==> src/rtl/sort_pkg.sv <==
// ---------------------------------------------------------------------------
// sort_pkg
// Shared definitions for the quicksort result streamer:
//   - ELEM_W_DEF   : default element width
//   - stream_state_e : streamer FSM state encoding
//   - idx_width()  : index width for an array of n elements (at least 1 bit)
// ---------------------------------------------------------------------------
package sort_pkg;

  localparam int ELEM_W_DEF = 4;

  typedef enum logic [1:0] {
    ST_IDLE     = 2'd0,
    ST_STREAM   = 2'd1,
    ST_WAIT_LOW = 2'd2
  } stream_state_e;

  // A single-element array still needs a 1-bit index port.
  function automatic int idx_width(input int n);
    return (n > 1) ? $clog2(n) : 1;
  endfunction

endpackage

==> src/rtl/sort_result_streamer_if.sv <==
// ---------------------------------------------------------------------------
// sort_result_streamer_if
// Valid/ready element stream carrying the sorted result.
//   m_data  : current element
//   m_index : index of m_data within the array
//   m_valid : beat valid
//   m_ready : consumer accepts the beat when m_valid && m_ready
//   m_last  : final element of the array
// Modports: master (streamer side), slave (consumer side).
// ---------------------------------------------------------------------------
interface sort_result_streamer_if
  import sort_pkg::*;
#(
  parameter int ELEM_W = ELEM_W_DEF,
  parameter int IDX_W  = 1
);

  logic [ELEM_W-1:0] m_data;
  logic [IDX_W-1:0]  m_index;
  logic              m_valid;
  logic              m_ready;
  logic              m_last;

  modport master (output m_data, m_index, m_valid, m_last, input m_ready);
  modport slave  (input m_data, m_index, m_valid, m_last, output m_ready);

endinterface

==> src/rtl/sort_result_streamer.sv <==
// ---------------------------------------------------------------------------
// sort_result_streamer
// Snapshots the packed sorted array when array_valid is high and serialises
// it, lowest index first, onto a valid/ready element stream. The snapshot lets
// the sorter restart while the result is still draining.
//
// Ports:
//   clock       : sole clock, rising edge
//   reset_n     : asynchronous active-low reset
//   array_in    : packed sorted array, element i = [i*ELEM_W +: ELEM_W]
//   array_valid : level, array_in holds a complete result
//   array_ack   : one-cycle pulse on the cycle after capture
//   m           : element stream (master modport)
//   busy        : high whenever the FSM is not idle
//   order_err   : sticky descending-pair flag (only with SORT_CHECK_EN)
//
// Build option: define SORT_CHECK_EN to build the ascending-order checker;
// otherwise order_err is tied low.
// ---------------------------------------------------------------------------
module sort_result_streamer
  import sort_pkg::*;
#(
  parameter int ARR_WIDTH = 4,
  parameter int ELEM_W    = ELEM_W_DEF
) (
  input  logic                        clock,
  input  logic                        reset_n,
  input  logic [ARR_WIDTH*ELEM_W-1:0] array_in,
  input  logic                        array_valid,
  output logic                        array_ack,
  sort_result_streamer_if.master      m,
  output logic                        busy,
  output logic                        order_err
);

  localparam int              IDX_W    = idx_width(ARR_WIDTH);
  localparam logic [IDX_W-1:0] LAST_IDX = IDX_W'(ARR_WIDTH - 1);

  stream_state_e                    state_q, state_d;
  logic [IDX_W-1:0]                 idx_q, idx_d;
  logic                             ack_q, ack_d;
  logic                             capture;
  logic [ARR_WIDTH-1:0][ELEM_W-1:0] snap_q;
  logic [ELEM_W-1:0]                cur_elem;

  assign cur_elem = snap_q[idx_q];

  always_comb begin
    state_d = state_q;
    idx_d   = idx_q;
    ack_d   = 1'b0;
    capture = 1'b0;
    unique case (state_q)
      ST_IDLE: begin
        if (array_valid) begin
          capture = 1'b1;
          ack_d   = 1'b1;
          idx_d   = '0;
          state_d = ST_STREAM;
        end
      end
      ST_STREAM: begin
        if (m.m_ready) begin
          if (idx_q == LAST_IDX) state_d = ST_WAIT_LOW;
          else                   idx_d   = idx_q + 1'b1;
        end
      end
      // Wait for the level to drop so one result is never streamed twice.
      ST_WAIT_LOW: begin
        if (!array_valid) state_d = ST_IDLE;
      end
      default: state_d = ST_IDLE;
    endcase
  end

  always_ff @(posedge clock or negedge reset_n) begin
    if (!reset_n) begin
      state_q <= ST_IDLE;
      idx_q   <= '0;
      ack_q   <= 1'b0;
      snap_q  <= '0;
    end else begin
      state_q <= state_d;
      idx_q   <= idx_d;
      ack_q   <= ack_d;
      if (capture) snap_q <= array_in;
    end
  end

  // Outputs decode only registered state, so nothing from m_ready or
  // array_valid reaches them combinationally.
  assign m.m_valid = (state_q == ST_STREAM);
  assign m.m_data  = cur_elem;
  assign m.m_index = idx_q;
  assign m.m_last  = (state_q == ST_STREAM) && (idx_q == LAST_IDX);
  assign busy      = (state_q != ST_IDLE);
  assign array_ack = ack_q;

`ifdef SORT_CHECK_EN
  logic              beat;
  logic [ELEM_W-1:0] prev_q;
  logic              err_q;

  assign beat = (state_q == ST_STREAM) && m.m_ready;

  always_ff @(posedge clock or negedge reset_n) begin
    if (!reset_n) begin
      prev_q <= '0;
      err_q  <= 1'b0;
    end else begin
      if (capture) begin
        err_q <= 1'b0;
      end else if (beat && (idx_q != '0) && (cur_elem < prev_q)) begin
        err_q <= 1'b1;
      end
      if (beat) prev_q <= cur_elem;
    end
  end

  assign order_err = err_q;
`else
  assign order_err = 1'b0;
`endif

endmodule

==> src/flat_wrapper.sv <==
// flat-port wrapper written by rule: the top's interface ports become plain ports
module sort_result_streamer_flat import sort_pkg::*;
#(
  parameter int ARR_WIDTH = 4,
  parameter int ELEM_W    = ELEM_W_DEF
)
  (clock, reset_n, array_in, array_valid, array_ack, busy, order_err, m_m_data, m_m_index, m_m_valid, m_m_last, m_m_ready);
  sort_result_streamer_if #(.ELEM_W(ELEM_W), .IDX_W((2))) m_i ();
  input  logic clock;
  input  logic reset_n;
  input  logic [ARR_WIDTH*ELEM_W-1:0] array_in;
  input  logic array_valid;
  output logic array_ack;
  output logic busy;
  output logic order_err;
  output wire logic [$bits(m_i.m_data)-1:0] m_m_data;
  output wire logic [$bits(m_i.m_index)-1:0] m_m_index;
  output wire logic [$bits(m_i.m_valid)-1:0] m_m_valid;
  output wire logic [$bits(m_i.m_last)-1:0] m_m_last;
  input wire logic [$bits(m_i.m_ready)-1:0] m_m_ready;
  assign m_m_data = m_i.m_data;
  assign m_m_index = m_i.m_index;
  assign m_m_valid = m_i.m_valid;
  assign m_m_last = m_i.m_last;
  assign m_i.m_ready = m_m_ready;
  sort_result_streamer #(.ARR_WIDTH(ARR_WIDTH), .ELEM_W(ELEM_W)) u_core (.clock(clock), .reset_n(reset_n), .array_in(array_in), .array_valid(array_valid), .array_ack(array_ack), .m(m_i), .busy(busy), .order_err(order_err));
endmodule
==> config.mk <==
export PLATFORM = ihp-sg13g2
export DESIGN_NAME = sort_result_streamer_flat
export DESIGN_NICKNAME = d
export VERILOG_FILES = /design/src/rtl/sort_pkg.sv /design/src/rtl/sort_result_streamer_if.sv /design/src/rtl/sort_result_streamer.sv /design/src/flat_wrapper.sv
export SDC_FILE = /design/constraint.sdc
export NUM_CORES = 1
export LEC_CHECK = 0
export ABC_AREA = 1
export BUFFER_PORTS_ARGS = -buffer_cell sg13g2_buf_2
export CAP_MARGIN = 20
export CORE_MARGIN = 24
export CORE_UTILIZATION = 35
export CTS_CLUSTER_DIAMETER = 100
export DETAILED_ROUTE_END_ITERATION = 12
export PLACE_DENSITY_LB_ADDON = 0.08
export SETUP_SLACK_MARGIN = 0.2
export SLEW_MARGIN = 25
export SYNTH_ARGS = -nofsm -noshare
export SYNTH_HDL_FRONTEND = slang
export SYNTH_SLANG_ARGS = --single-unit
==> constraint.sdc <==
create_clock -name clock -period 1.1 [get_ports clock]
set_input_delay 0.22 -clock clock [delete_from_list [all_inputs] [get_ports clock]]
set_output_delay 0.22 -clock clock [all_outputs]
set_load 0.005 [all_outputs]
==> results of run 1 <==
[power by group through the flow]
stage,registers (W),logic (W),clock network (W)
after floorplan,0.00167,0.000656,0
after global placement,0.00171,0.000929,0
after detailed placement,0.00172,0.000925,0
after CTS,0.00172,0.00105,0.000363
after global routing,0.00176,0.00117,0.000397
final,0.00171,0.00105,0.000348
[kinds of logic (layout without fill, tap and decap cells)]
kind of cell,Yosys count,after routing,synth area share
mux,16,16,0.170
other cells,1,1,0.00403
simple gates,25,25,0.110
buf+inv,11,57,0.0696
compound gates,14,14,0.0745
flops,21,21,0.572
[sequential cells by signal (all words and copies together), names as in the netlist]
| name | cells |
|---|---|
| u_core.state_q | 2 |
| u_core.array_ack | 1 |
| u_core.m.m_index | 2 |
| u_core.snap_q | 16 |
[placed cells by master, fill, tap and decap left out, drive strengths merged]
cell / instances
nand2b: 1
nand2: 8
buf: 46
nor2b: 1
nand3: 3
a22oi: 4
tielo: 1
dfrbpq: 21
o21ai: 9
mux2: 16
a21oi: 1
nor2: 12
inv: 11
[metal layers]
metal,share of wire,track usage,wire [um],vias to the layer above
Metal1,-,-,-,402
Metal5,0,0,0,-
Metal4,0.0014,0,5,0
Metal3,0.45,0.0598,1550,2
Metal2,0.55,0.0846,1900,297
[timing repair]
item | 4_1_cts | 5_1_grt
setup endpoints to repair | 21 | 23
setup buffers | 4 | 2
pin swaps | 5 | 5
resized for setup | 17 | 1
[worst max-delay path, stage by stage (launching register included)]
cell and delay, ns:
dfrbpq_2 0.22, inv_4 0.04, nor2_2 0.10, a22oi_1 0.10
o21ai_1 0.06, buf_2 0.10
[how the worst min path moves through the flow]
stage / start / end / slack, ns / cells after the start
detailed placement: u_core.snap_q[13] / u_core.snap_q[13] / 0.31 / 1
global route: array_in[2] / u_core.snap_q[2] / 0.21 / 2
floorplan: u_core.snap_q[12] / u_core.snap_q[12] / 0.30 / 1
CTS: array_in[2] / u_core.snap_q[2] / 0.21 / 2
finish: array_in[2] / u_core.snap_q[2] / 0.22 / 2
global placement: u_core.snap_q[14] / u_core.snap_q[14] / 0.31 / 1
[stage by stage]
| step | setup slack (ns) | cell area (um^2) | std cells | utilization | total power [W] |
|---|---|---|---|---|---|
| after detailed placement | 0.133 | 2040 | 120 | 0.419 | 0.00264 |
| after global routing | 0.00204 | 2250 | 134 | 0.462 | 0.00332 |
| after global placement | 0.142 | 2040 | 120 | 0.419 | 0.00264 |
| final | 0.0833 | 2250 | 134 | 0.462 | 0.00311 |
| after CTS | 0.0665 | 2230 | 132 | 0.458 | 0.00314 |
| after floorplan | 0.303 | 1800 | 88 | - | 0.00232 |
[final cells by class]
| type | instances | area (um^2) |
|---|---|---|
| tie cells | 1 | 7.26 |
| repair buffers | 41 | 405 |
| multi-input cells | 55 | 653 |
| clock buffers | 5 | 72.6 |
| clock inverters | 3 | 16.3 |
| inverters | 8 | 61.7 |
| flip-flops and latches | 21 | 1030 |
| fillers | 302 | 2620 |
==> impl_metrics.json, run 1 <==
{
  "status": "finished, final reports clean",
  "maxCapViolCount": 0,
  "hold_class": "in2reg",
  "timing.fmax_mhz": 984,
  "drc": 0,
  "postSynthNetCount": 108,
  "core_area_um2": 4870,
  "clockBufferDepth": 2,
  "finalSetupTns_ns": 0,
  "cts_buffers": 5,
  "holdWs_ns": 0.217,
  "gr-usage-all-layers": 0.0354,
  "clock_skew_ns": 0.00468,
  "swShare": 0.248,
  "wire_per_inst_um": 25.8,
  "tightest_slew_ns": 0.130,
  "start_kind": "register",
  "ir_drop_v": 0.00726,
  "slew_headroom": 0.948,
  "globalplace.congestion": 0.486,
  "final_net_count": 153,
  "dp.final_hpwl_um": 2700,
  "wl_um": 3460,
  "cts_root_buf": "buf_4",
  "grt_max_degree": 9,
  "worst-r2r-cell-count": 5,
  "start_util": 0.370,
  "hold_viol_final": 0,
  "p_int_w": 0.00234,
  "critical_path_class": "reg2out",
  "die_w_um": 120,
  "synthCells": 88,
  "cp.required_ns": 0.88,
  "routed_via_density": 5.23,
  "n_tap_cell": 0,
  "ctsHoldBuffers": 0,
  "switching_power_w": 0.000770,
  "cts_tree": "done",
  "ant_nets": 0,
  "synth_area_leader_cell": "dfrbpq_1",
  "clock_sinks": 21,
  "drive_gt1_frac": 0.455,
  "htreeDepth": 2,
  "fin_crit_ns": 1.02,
  "synth.top_cell.area_share": 0.572,
  "ys_top_cells_by_count": "21 x dfrbpq_1, 11 x nor2_1, 9 x mux2_2, 9 x o21ai_1",
  "antenna_found_initial": 0,
  "synth-seq-cells": 21,
  "syn2layout_area_growth_pct": 24.9,
  "reg2reg_to": "u_core.snap_q[3]",
  "rrSetupSlack_ns": 0.23,
  "pwr-share-clk": 0.112,
  "io_pins": 31,
  "pwr_density_cell_nw_per_um2": 1380,
  "drtIter0Drc": 37,
  "pwr-share-seq": 0.551,
  "ys.flop_type": "dfrbpq_1",
  "crit_fanout": 4,
  "dieArea_um2": 14300,
  "io_buffers": 29,
  "clock_latency_ns": 0.19,
  "cp-endpoint": "m_m_data[0]",
  "synth_most_common_cell": "dfrbpq_1",
  "crit_arrival_ns": 0.80,
  "diodes": 0,
  "p_leak_nw": 176,
  "finalCritPeriodShare": 0.924,
  "drt-pass1-iter-count": 5,
  "rows": 18,
  "ys_types": 19,
  "yosysWarnings": 1,
  "worstReg2RegStart": "u_core.state_q[0]",
  "critPathLaunch": "u_core.m.m_index[1]",
  "synth_area_um2": 1800,
  "slew_violations": 0,
  "first_global_vias": 803,
  "drv_fanout": 0,
  "synth.avg_cell_area_um2": 20.5,
  "grt_setup_unrepaired": "yes",
  "cts.clk_slew.worst_paths_ns": 0.05,
  "ys_seq_area_frac": 0.572,
  "pwr-share-comb": 0.337,
  "setup_viol": 0,
  "num_vias": 701,
  "grt_overflow": 0,
  "grt_pass1_wl_um": 5280,
  "synth_area_leaders": "dfrbpq_1 57%, mux2_2 10%, mux2_1 7.1%",
  "dieHeight_um": 120,
  "end_kind": "primary output"
}
Note: power is estimated with default switching activity, not from simulation.
==> run 2, diff against run 1 <==
- RECOVER_POWER: not set -> 50
==> run 2 against run 1 <==
Critical path depth stayed put. Sequential share of layout area increased by 0.22 points. Worst setup slack hardly changed. Die area stayed put.
==> impl_metrics.json, run 2 (synthesis results as in run 1) <==
{
  "start_kind": "register",
  "timing.fmax_mhz": 984,
  "diodes": 0,
  "slowest_stage": "dfrbpq_2",
  "dieHeight_um": 120,
  "status": "finished, final reports clean",
  "first_global_vias": 803,
  "drive_gt1_frac": 0.418,
  "drc": 0,
  "maxCapViolCount": 0,
  "ir_drop_v": 0.00715,
  "grt_pass1_wl_um": 5280,
  "place_area_um2": 2040,
  "grt_setup_unrepaired": "yes",
  "drv_fanout": 0,
  "num_vias": 694,
  "finalInstanceArea_um2": 2240,
  "cts_tree": "done",
  "crit_fanout": 4,
  "grt_max_degree": 9,
  "clockBufferDepth": 2,
  "ant_nets": 0,
  "finalSetupTns_ns": 0,
  "crit_buf_inv": 2,
  "cts_root_buf": "buf_4",
  "die_w_um": 120,
  "end_kind": "primary output",
  "globalplace.congestion": 0.486,
  "fin_cells": 134,
  "final_net_count": 153,
  "clock_sinks": 21,
  "setup_slack_ns": 0.0835,
  "hold_class": "in2reg",
  "wire_per_inst_um": 25.7,
  "p_leak_nw": 176,
  "antenna_found_initial": 0,
  "pwr_density_cell_nw_per_um2": 1380,
  "start_util": 0.370,
  "nFillCells": 301,
  "cp_slowest_stage_delay_ns": 0.22,
  "routed_via_density": 5.18,
  "core_area_um2": 4870,
  "cp_cell_sequence": "inv_4 > nor2_2 > a22oi_1 > o21ai_1 > buf_2",
  "drtIter0Drc": 37,
  "dp.final_hpwl_um": 2700,
  "setup_viol": 0,
  "critical_path_class": "reg2out",
  "grt_busiest_layer": "Metal2",
  "regMostFlops": "u_core.snap_q",
  "clock_latency_ns": 0.19,
  "slew_headroom": 0.907,
  "regArea_um2": 1030,
  "cts_buffers": 5,
  "finalCritPeriodShare": 0.924,
  "largest_reg_flops": 16,
  "syn2layout_area_growth_pct": 24.3,
  "io_pins": 31,
  "dpl.cell_count": 120,
  "io_buffers": 29,
  "n_tap_cell": 0,
  "dieArea_um2": 14300,
  "post-place-ws_ns": 0.133,
  "hold_viol_final": 0,
  "use_metal3": 0.0598,
  "wl_um": 3450,
  "cts.clk_slew.worst_paths_ns": 0.04,
  "fin_crit_ns": 1.02,
  "rows": 18,
  "multiInputGateArea_um2": 650,
  "crit_arrival_ns": 0.80,
  "grt_overflow": 0,
  "htreeDepth": 2,
  "grt_use_metal4": 0,
  "cp.required_ns": 0.88,
  "most-common-layout-cells": "28 x buf_2, 19 x dfrbpq_1, 10 x nor2_1, 10 x buf_1",
  "slew_violations": 0,
  "tightest_slew_ns": 0.233,
  "path_delay_family": "flip-flops",
  "final_common_cell": "buf_2",
  "clock_skew_ns": 0.00326,
  "grtUsagemetal2": 0.0846,
  "drt-pass1-iter-count": 5,
  "gr-usage-all-layers": 0.0354
}
-- run 2: cell types whose count changed in the layout (fill, tap and decap cells not counted) --
cell,before,now
nor2_2,3,2
nor2_1,9,10
buf_1,6,10
buf_2,32,28
-- run 2: layer usage --
metal	share of wire	wire length [um]	vias up
Metal1	-	-	402
Metal2	0.55	1880	292
Metal3	0.45	1570	0
Metal4	0	0	0
Metal5	0	0	-
-- run 2: metrics by stage --
| stage | hold WS (ns) | utilization | total power (W) |
|---|---|---|---|
| global placement | 0.313 | 0.419 | 0.00264 |
| detailed placement | 0.310 | 0.419 | 0.00264 |
| CTS | 0.208 | 0.458 | 0.00314 |
| global route | 0.210 | 0.460 | 0.00332 |
| finish | 0.219 | 0.460 | 0.00310 |
| floorplan | 0.299 | - | 0.00232 |
-- run 2: power breakdown --
part | internal (W) | switching [W]
Clock | 0.000176 | 0.000170
Sequential | 0.00155 | 0.000163
Combinational | 0.000610 | 0.000431
-- run 2: worst paths after layout --
check,slack [ns],cells past startpoint,end,startpoint
worst max-delay path,0.08,5,m_m_data[0],u_core.m.m_index[1]
worst min-delay path,0.22,2,u_core.snap_q[2],array_in[2]
worst max register to register,0.14,5,u_core.snap_q[10],u_core.state_q[0]
worst min register to register,0.32,1,u_core.snap_q[4],u_core.snap_q[4]
max in group asynchronous,0.46,2,u_core.snap_q[6],reset_n
min in group asynchronous,0.33,1,u_core.snap_q[4],reset_n
-- run 2: what timing repair did --
item,4_1_cts,5_1_grt
cloned,0,0
pin swaps,5,5
gates resized for setup,17,1
hold buffers,0,0
endpoints found under the setup margin,21,23
setup buffers,4,2
-- run 2: area by class of cell --
cell class	count	share of cell area
Multi-Input combinational cell	55	0.290
Clock buffer	5	0.0324
Clock inverter	3	0.00730
Sequential cell	21	0.461
Inverter	8	0.0276
Tie cell	1	0.00324
Timing Repair Buffer	41	0.178
==> run 3, diff against run 2 <==
- CELL_PAD_IN_SITES_DETAIL_PLACEMENT: not set -> 1
- CELL_PAD_IN_SITES_GLOBAL_PLACEMENT: not set -> 2
- CORE_UTILIZATION: 35 -> 34
- PLACE_DENSITY_LB_ADDON: 0.08 -> 0.1
==> run 3 against run 2 <==
First-iteration DRC count up 32%. Cell count unchanged. Wire length up 5.1%. Combinational power up 8%. Count of clock-buffer cells in the layout unchanged. Worst hold slack better by 0.0052 ns. Highest routed layer is now Metal4.
==> impl_metrics.json, run 3 (synthesis results as in run 1) <==
{
  "status": "finished, final reports clean",
  "gr-usage-all-layers": 0.0362,
  "ir_drop_v": 0.00771,
  "io_buffers": 29,
  "wire_per_inst_um": 27.1,
  "dieHeight_um": 121,
  "end_kind": "primary output",
  "min-delay-start": "array_in[5]",
  "nFillCells": 343,
  "route.metal3.wl_um": 1800,
  "grt_overflow": 0,
  "finalCritPeriodShare": 0.939,
  "die_w_um": 121,
  "fin_crit_ns": 1.03,
  "start_kind": "register",
  "holdWs_ns": 0.224,
  "crit_fanout": 5,
  "cts_root_buf": "buf_4",
  "cp.required_ns": 0.88,
  "clock_skew_ns": 0.00396,
  "wl_um": 3630,
  "slew_violations": 0,
  "grt_pass1_wl_um": 5560,
  "grt_max_degree": 9,
  "power.total_w": 0.00318,
  "critPathLaunch": "u_core.m.m_index[0]",
  "htreeDepth": 2,
  "clock_sinks": 21,
  "cts_tree": "done",
  "wl_metal2_um": 1810,
  "globalplace.congestion": 0.470,
  "first_global_vias": 830,
  "worstReg2RegStart": "u_core.state_q[0]",
  "slowest_stage": "dfrbpq_2",
  "drtIter0Drc": 49,
  "cts.clk_slew.worst_paths_ns": 0.04,
  "hold_viol_final": 0,
  "rrSetupSlack_ns": 0.19,
  "drv_fanout": 0,
  "routed_via_density": 5.43,
  "crit_arrival_ns": 0.81,
  "wl_metal4_um": 12,
  "io_pins": 31,
  "antenna_found_initial": 0,
  "grt_setup_unrepaired": "yes",
  "maxCapViolCount": 0,
  "finalInstanceArea_um2": 2270,
  "finalSetupTns_ns": 0,
  "crit_buf_inv": 2,
  "timing.fmax_mhz": 968,
  "start_util": 0.365,
  "dp.final_hpwl_um": 2890,
  "rows": 18,
  "final_net_count": 153,
  "drt-pass1-iter-count": 4,
  "hold_class": "in2reg",
  "regMostFlops": "u_core.snap_q",
  "path_delay_family": "flip-flops",
  "slew_headroom": 0.911,
  "cp_slowest_stage_delay_ns": 0.24,
  "drc": 0,
  "pwr_density_cell_nw_per_um2": 1400,
  "diodes": 0,
  "drive_gt1_frac": 0.455,
  "post-place-ws_ns": 0.133,
  "tightest_slew_ns": 0.223,
  "clockBufferDepth": 2,
  "num_vias": 728,
  "syn2layout_area_growth_pct": 26.3,
  "setup_viol": 0,
  "largest_reg_flops": 16,
  "n_tap_cell": 0,
  "final_common_cell": "buf_2",
  "place_area_um2": 2070,
  "dieArea_um2": 14600,
  "clock_latency_ns": 0.18,
  "critical_path_class": "reg2out",
  "setup_slack_ns": 0.0669,
  "cts_buffers": 5,
  "core_area_um2": 4930,
  "most-common-layout-cells": "28 x buf_2, 18 x dfrbpq_1, 9 x nor2_1, 9 x o21ai_1, 9 x mux2_2",
  "ant_nets": 0,
  "cp_cell_sequence": "nand2_2 > inv_2 > a22oi_1 > o21ai_1 > buf_2",
  "p_leak_nw": 167
}
-- run 3: changes by cell type in the layout (fill, tap and decap cells not counted) --
cell / before / now
buf_1: 10 / 8
inv_4: 3 / 2
dfrbpq_2: 2 / 3
nor2_1: 10 / 9
buf_8: 3 / 5
dfrbpq_1: 19 / 18
inv_2: 1 / 3
inv_1: 7 / 6
nor2_2: 2 / 3
-- run 3: cell type report --
type / count / area (um^2) / area share
inverter: 8 / 59.9 / 0.0263
sequential: 21 / 1030 / 0.455
clock inverter: 3 / 16.3 / 0.00718
clock buffer: 5 / 72.6 / 0.0319
tie: 1 / 7.26 / 0.00319
timing repair buffer: 41 / 430 / 0.189
multi-input combinational: 55 / 653 / 0.287
-- run 3: repair_timing --
| item | CTS | global route |
|---|---|---|
| cloned | 0 | 0 |
| pin swaps | 6 | 6 |
| resized for setup | 15 | 4 |
| hold buffers | 0 | 0 |
| endpoints found under the setup margin | 20 | 23 |
| endpoints found under the hold margin | 0 | 0 |
| setup buffers | 3 | 3 |
-- run 3: worst reg2reg max path: cells and delay by family (launching register included) --
| family | cells | stage delay (ns) |
|---|---|---|
| muxes | 1 | 0.18 |
| DFF | 1 | 0.24 |
| buffers and inverters | 2 | 0.17 |
| and+or+nand+nor | 2 | 0.21 |
-- run 3: power by group --
part	internal [W]	total [W]	switching, W
Clock	0.000175	0.000340	0.000165
Sequential	0.00155	0.00172	0.000172
Combinational	0.000665	0.00112	0.000451
Total	0.00239	0.00318	0.000787
-- run 3: per-stage QoR --
step | std cells | utilization
after floorplan | 88 | -
after global placement | 120 | 0.419
after detailed placement | 120 | 0.419
after CTS | 131 | 0.454
after global routing | 134 | 0.461
final | 134 | 0.461
-- run 3: worst paths after layout --
kind                                           to  cells past startpoint
worst max-delay path                  m_m_data[0]                      5
worst min-delay path             u_core.snap_q[5]                      2
worst max register to register  u_core.snap_q[10]                      5
worst min register to register  u_core.snap_q[13]                      1
max in group asynchronous       u_core.snap_q[15]                      2
min in group asynchronous       u_core.snap_q[11]                      1
-- run 3: per-layer routing --
metal / track usage / part of all wire / vias to the layer above
Metal3: 0.0625 / 0.50 / 4
Metal5: 0 / 0 / -
Metal4: 0 / 0.0033 / 0
Metal2: 0.0846 / 0.50 / 324
Metal1: - / - / 400
